File: src/rtl/addsub_share_arbiter.sv
// addsub_share_arbiter: round-robin arbiter that shares a single WIDTH-bit
// add/sub datapath between NREQ valid/ready requesters and returns one
// registered, ID-tagged result per accepted request.
// Optional build macro ADDSUB_SHARE_ARBITER_COUT_EN adds a registered carry-out
// port, RSP_COUT. For a subtract, RSP_COUT=1 means no borrow occurred.
//
// state   | meaning
// --------+------------------------------------------------
// S_EMPTY | no result held, RSP_VALID=0
// S_FULL  | result held in output register, RSP_VALID=1
module addsub_share_arbiter #(
  parameter  int WIDTH = 8,
  parameter  int NREQ  = 2,
  localparam int IDW   = (NREQ > 1) ? $clog2(NREQ) : 1
) (
  input  logic                  CLK,
  input  logic                  RESET,
  input  logic [NREQ-1:0]       REQ_VALID,
  output logic [NREQ-1:0]       REQ_READY,
  input  logic [NREQ-1:0]       REQ_OP,
  input  logic [NREQ*WIDTH-1:0] REQ_I0,
  input  logic [NREQ*WIDTH-1:0] REQ_I1,
  output logic                  RSP_VALID,
  input  logic                  RSP_READY,
  output logic [IDW-1:0]        RSP_ID,
  output logic [WIDTH-1:0]      RSP_O
`ifdef ADDSUB_SHARE_ARBITER_COUT_EN
  ,
  output logic                  RSP_COUT
`endif
);

  typedef enum logic {S_EMPTY = 1'b0, S_FULL = 1'b1} state_t;

  state_t           state_q, state_d;
  logic [IDW-1:0]   ptr_q, ptr_d;
  logic [IDW-1:0]   id_q, id_d;
  logic [WIDTH-1:0] o_q, o_d;
  logic [IDW-1:0]   gnt_idx;
  logic [IDW:0]     cand;
  logic             gnt_found;
  logic             can_accept;
  logic             handshake;
  logic [WIDTH-1:0] i0_arr [NREQ];
  logic [WIDTH-1:0] i1_arr [NREQ];
  logic             op_sel;
  logic [WIDTH-1:0] op_a;
  logic [WIDTH-1:0] op_b_eff;
  logic [WIDTH-1:0] res;
`ifdef ADDSUB_SHARE_ARBITER_COUT_EN
  logic             cout_q, cout_d, cout_sum;
`endif

  // Unpack the flat operand buses into per-requester words.
  always_comb begin
    for (int k = 0; k < NREQ; k++) begin
      i0_arr[k] = REQ_I0[k*WIDTH +: WIDTH];
      i1_arr[k] = REQ_I1[k*WIDTH +: WIDTH];
    end
  end

  // Round-robin scan starting at ptr; the first valid requester wins.
  always_comb begin
    gnt_found = 1'b0;
    gnt_idx   = '0;
    cand      = '0;
    for (int i = 0; i < NREQ; i++) begin
      cand = {1'b0, ptr_q} + (IDW+1)'(i);
      if (cand >= (IDW+1)'(NREQ)) cand = cand - (IDW+1)'(NREQ);
      if (!gnt_found && REQ_VALID[cand[IDW-1:0]]) begin
        gnt_found = 1'b1;
        gnt_idx   = cand[IDW-1:0];
      end
    end
  end

  // Shared adder: subtract is I0 + ~I1 + 1, so the op bit doubles as carry-in.
  always_comb begin
    op_sel   = REQ_OP[gnt_idx];
    op_a     = i0_arr[gnt_idx];
    op_b_eff = op_sel ? ~i1_arr[gnt_idx] : i1_arr[gnt_idx];
`ifdef ADDSUB_SHARE_ARBITER_COUT_EN
    {cout_sum, res} = {1'b0, op_a} + {1'b0, op_b_eff} + (WIDTH+1)'(op_sel);
`else
    res = op_a + op_b_eff + WIDTH'(op_sel);
`endif
  end

  // Grant, output-register FSM and next-value selection.
  always_comb begin
    state_d    = state_q;
    ptr_d      = ptr_q;
    id_d       = id_q;
    o_d        = o_q;
`ifdef ADDSUB_SHARE_ARBITER_COUT_EN
    cout_d     = cout_q;
`endif
    REQ_READY  = '0;
    can_accept = (state_q == S_EMPTY) | RSP_READY;
    handshake  = gnt_found & can_accept & !RESET;
    if (handshake) REQ_READY[gnt_idx] = 1'b1;

    case (state_q)
      S_EMPTY: if (handshake) state_d = S_FULL;
      S_FULL:  if (!handshake && RSP_READY) state_d = S_EMPTY;
      default: state_d = S_EMPTY;
    endcase

    if (handshake) begin
      o_d   = res;
      id_d  = gnt_idx;
      ptr_d = (gnt_idx == IDW'(NREQ-1)) ? '0 : gnt_idx + 1'b1;
`ifdef ADDSUB_SHARE_ARBITER_COUT_EN
      cout_d = cout_sum;
`endif
    end
  end

  // State and result registers with synchronous reset.
  always_ff @(posedge CLK) begin
    if (RESET) begin
      state_q <= S_EMPTY;
      ptr_q   <= '0;
      id_q    <= '0;
      o_q     <= '0;
`ifdef ADDSUB_SHARE_ARBITER_COUT_EN
      cout_q  <= 1'b0;
`endif
    end else begin
      state_q <= state_d;
      ptr_q   <= ptr_d;
      id_q    <= id_d;
      o_q     <= o_d;
`ifdef ADDSUB_SHARE_ARBITER_COUT_EN
      cout_q  <= cout_d;
`endif
    end
  end

  assign RSP_VALID = (state_q == S_FULL);
  assign RSP_ID    = id_q;
  assign RSP_O     = o_q;
`ifdef ADDSUB_SHARE_ARBITER_COUT_EN
  assign RSP_COUT  = cout_q;
`endif

endmodule
File: config.mk
export PLATFORM = asap7
export DESIGN_NAME = addsub_share_arbiter
export DESIGN_NICKNAME = d
export VERILOG_FILES = /design/src/rtl/addsub_share_arbiter.sv
export SDC_FILE = /design/constraint.sdc
export NUM_CORES = 1
export LEC_CHECK = 0
export ABC_AREA = 1
export CORE_MARGIN = 0.75
export CORE_UTILIZATION = 43
export CORNER = BC
export DETAILED_ROUTE_END_ITERATION = 8
export DONT_BUFFER_PORTS = 1
export PLACE_DENSITY = 0.68
export SLEW_MARGIN = 25
export SYNTH_ARGS = -nofsm -noshare
export SYNTH_HDL_FRONTEND = slang
export SYNTH_SLANG_ARGS = --single-unit
File: constraint.sdc
# times in ps, capacitances in fF
create_clock -name CLK -period 265 [get_ports CLK]
set_input_delay 13.25 -clock CLK [delete_from_list [all_inputs] [get_ports CLK]]
set_output_delay 13.25 -clock CLK [all_outputs]
set_load 1 [all_outputs]
==> results.toml <==
[drt]
via_per_inst = 5.99
ant_nets = 0
drc = 0
dr.pass1.iters = 2
vias = 1864
drt_wl_total_microns = 434
wire_per_inst_microns = 1.40
drt_iter0_drc = 17

[global_route]
gr-usage-m4 = 0.0291
gr-usage-m3 = 0.117
grt_busiest_layer = "M2"
grt_pass1_vias = 1768
m2_usage = 0.155
grt_max_degree = 28
grtUsageTotal = 0.0647
grt_pass1_wl_microns = 752
grt-ovfl-total = 0

[clock_tree]
cts_buffers = 3
clk_latency_ps = 30
cts_buffer_depth = 2
clk_pin_slew_ps = 17
cts_root_buffer = "BUFx2"
cts_num_sinks = 11
htreeDepth = 1
cts_tree = "done"

[place]
place_area_sq_um = 27.5
gp_congestion = 0.514
port_buffers = 0
dp_hpwl_microns = 373
place_ws_ps = 3.05

[power_and_ir_drop]
irDropWorstVdd_mv = 1.92
p_per_area_nw_per_um2 = 11800
leakage_nw = 17.4

[floorplan]
fp.dieW_microns = 9.34
io_pins = 51
dieArea_sq_um = 87.2
num_rows = 28
initial_core_util = 0.446
core-area_sq_um = 59.2
die_height_microns = 9.34

[setup_path]
critPathArrivalTime_ps = 275
end_kind = "register"
cp_data_required_time_ps = 290
r2r_setup_slack_ps = 15
worstPathMaxFanout = 13
critical_path_class = "reg2reg"
critPathLaunchType = "register"

[timing]
tns_ps = 0
setup_slack_ps = 14.8
rsz0062_at_grt = "no"
period_share = 0.944
hold_viol = 0
drv_slew = 0
slew_headroom = 0.838
finClkSkew_ps = 2.21
max_freq_ghz = 4.00
timing.hold.ws_ps = 1.14
tightest_slew_ps = 51.8
setup_viol = 0
fin_crit_ps = 250

[synth]
yosys.cell_types.count = 27
yosysWarnings = 1
synth.area.top_cells = "NAND2x1, DFFHQNx1, NAND3x1"
seq_area_frac_synth = 0.121
ys_ff_latch = 11
synth_top_area_share = 0.159
syn_nets = 287
syn_inst = 247
yosysTopAreaCell = "NAND2x1"
synthesis.area_sq_um = 26.4
syn_avg_cell_area_sq_um = 0.107

[finish]
drive_above_1_share = 0.231
syn2layout_area_growth_pct = 7.84
num-nets-final = 296
antenna_cells = 0
final_cell_area_sq_um = 28.5
fill_cells = 351

[flow_run]
maxCapViolations = 0

[outcome]
status = "completed"

[worst_hold_path]
hp-class = "in2reg"
[cells in the final DEF, fill, tap and decap left out, drive strengths merged]
| cell | n |
|---|---|
| AO21 | 16 |
| OA21 | 8 |
| OAI21 | 19 |
| AOI21 | 21 |
| AO32 | 1 |
| AND2 | 5 |
| OR2 | 3 |
| XNOR2 | 2 |
| NOR2 | 23 |
| DFFHQN | 11 |
| INV | 44 |
| AOI211 | 1 |
| XOR2 | 7 |
| NAND3 | 16 |
| OA211 | 1 |
| FA | 1 |
| BUF | 17 |
| NAND2 | 56 |
| AND3 | 3 |
[routing by layer]
metal	wire [microns]	vias up
M2	188	964
M7	0	-
M6	0	0
M3	185	86
M5	15	0
M4	44	24
M1	-	790
[state kept, by name, indices dropped and copies added (netlist names)]
name and cells:
RSP_ID 1, ptr_q 1, RSP_O 8, RSP_VALID 1
[repair_timing]
| action | in CTS | in global routing |
|---|---|---|
| hold buffers | 3 | 0 |
| setup endpoints to repair | 0 | 4 |
| hold endpoints to repair | 5 | 0 |
| setup buffers | 0 | 5 |
| resized for setup | 0 | 0 |
[stage by stage]
step | std cells | power, mW | util
floorplan | 247 | 0.286 | -
global placement | 299 | 0.292 | 0.465
detailed placement | 299 | 0.293 | 0.465
CTS | 306 | 0.335 | 0.474
global route | 311 | 0.353 | 0.481
finish | 311 | 0.337 | 0.481
[layout make-up]
cell class                      count  area, sq um  area share
Sequential cell                    11         3.21       0.113
Multi-Input combinational cell    183         20.0       0.704
Clock buffer                        4        0.292      0.0102
Inverter                           44         2.03      0.0712
Tap cell                           56         1.63      0.0573
Timing Repair Buffer               13         1.27      0.0445
[where the power goes]
part / internal [mW] / switching (mW) / total [mW] / leakage, nW
Clock: 0.0200 / 0.0219 / 0.0419 / 0.174
Combinational: 0.0883 / 0.123 / 0.211 / 15.5
Sequential: 0.0789 / 0.00483 / 0.0837 / 1.74
Total: 0.187 / 0.149 / 0.337 / 17.4
[Yosys cell counts]
| master | number |
|---|---|
| NAND2x1 | 48 |
| INVx1 | 37 |
| AOI21x1 | 21 |
| NOR2x1 | 20 |
| OAI21x1 | 19 |
| AO21x1 | 16 |
| NAND3x1 | 16 |
| DFFHQNx1 | 11 |
| NAND2x2 | 8 |
| OA21x2 | 8 |
| INVx2 | 7 |
| AND2x2 | 5 |
| XOR2x2 | 5 |
| AND3x1 | 3 |
| BUFx3 | 3 |
| NOR2x2 | 3 |
| OR2x2 | 3 |
| BUFx4f | 2 |
| BUFx6f | 2 |
| XNOR2x2 | 2 |
| XOR2x1 | 2 |
| AO32x1 | 1 |
| AOI211x1 | 1 |
| BUFx12f | 1 |
| BUFx2 | 1 |
| FAx1 | 1 |
| OA211x2 | 1 |
[kinds of logic (layout without fill, tap and decap cells)]
kind of cell / Yosys count / count (layout) / share of synthesized area
xor+xnor: 9 / 9 / 0.0558
buf+inv: 53 / 61 / 0.119
flops: 11 / 11 / 0.121
compound gates: 67 / 67 / 0.276
simple gates: 106 / 106 / 0.420
fa+ha+maj: 1 / 1 / 0.00773
[final timing paths]
| kind | depth (start not counted) | startpoint | to |
|---|---|---|---|
| worst max-delay path | 11 | ptr_q | RSP_O[4] |
| worst min-delay path | 2 | RESET | RSP_VALID |
| worst min register to register | 2 | RSP_O[2] | RSP_O[2] |
| worst max register to register | 11 | ptr_q | RSP_O[4] |
[worst max-delay path: stages, from the launching register on]
cell and delay [ps]:
DFFHQNx1 47, NAND2x2 21, NAND2x2 22, NAND2x1 15
NAND2x1 15, NAND2x1 12, NAND2x1 13, FAx1 25
OAI21x1 16, OAI21x1 14, XOR2x2 26, OA21x2 15
Note: power is estimated with default switching activity, not from simulation.
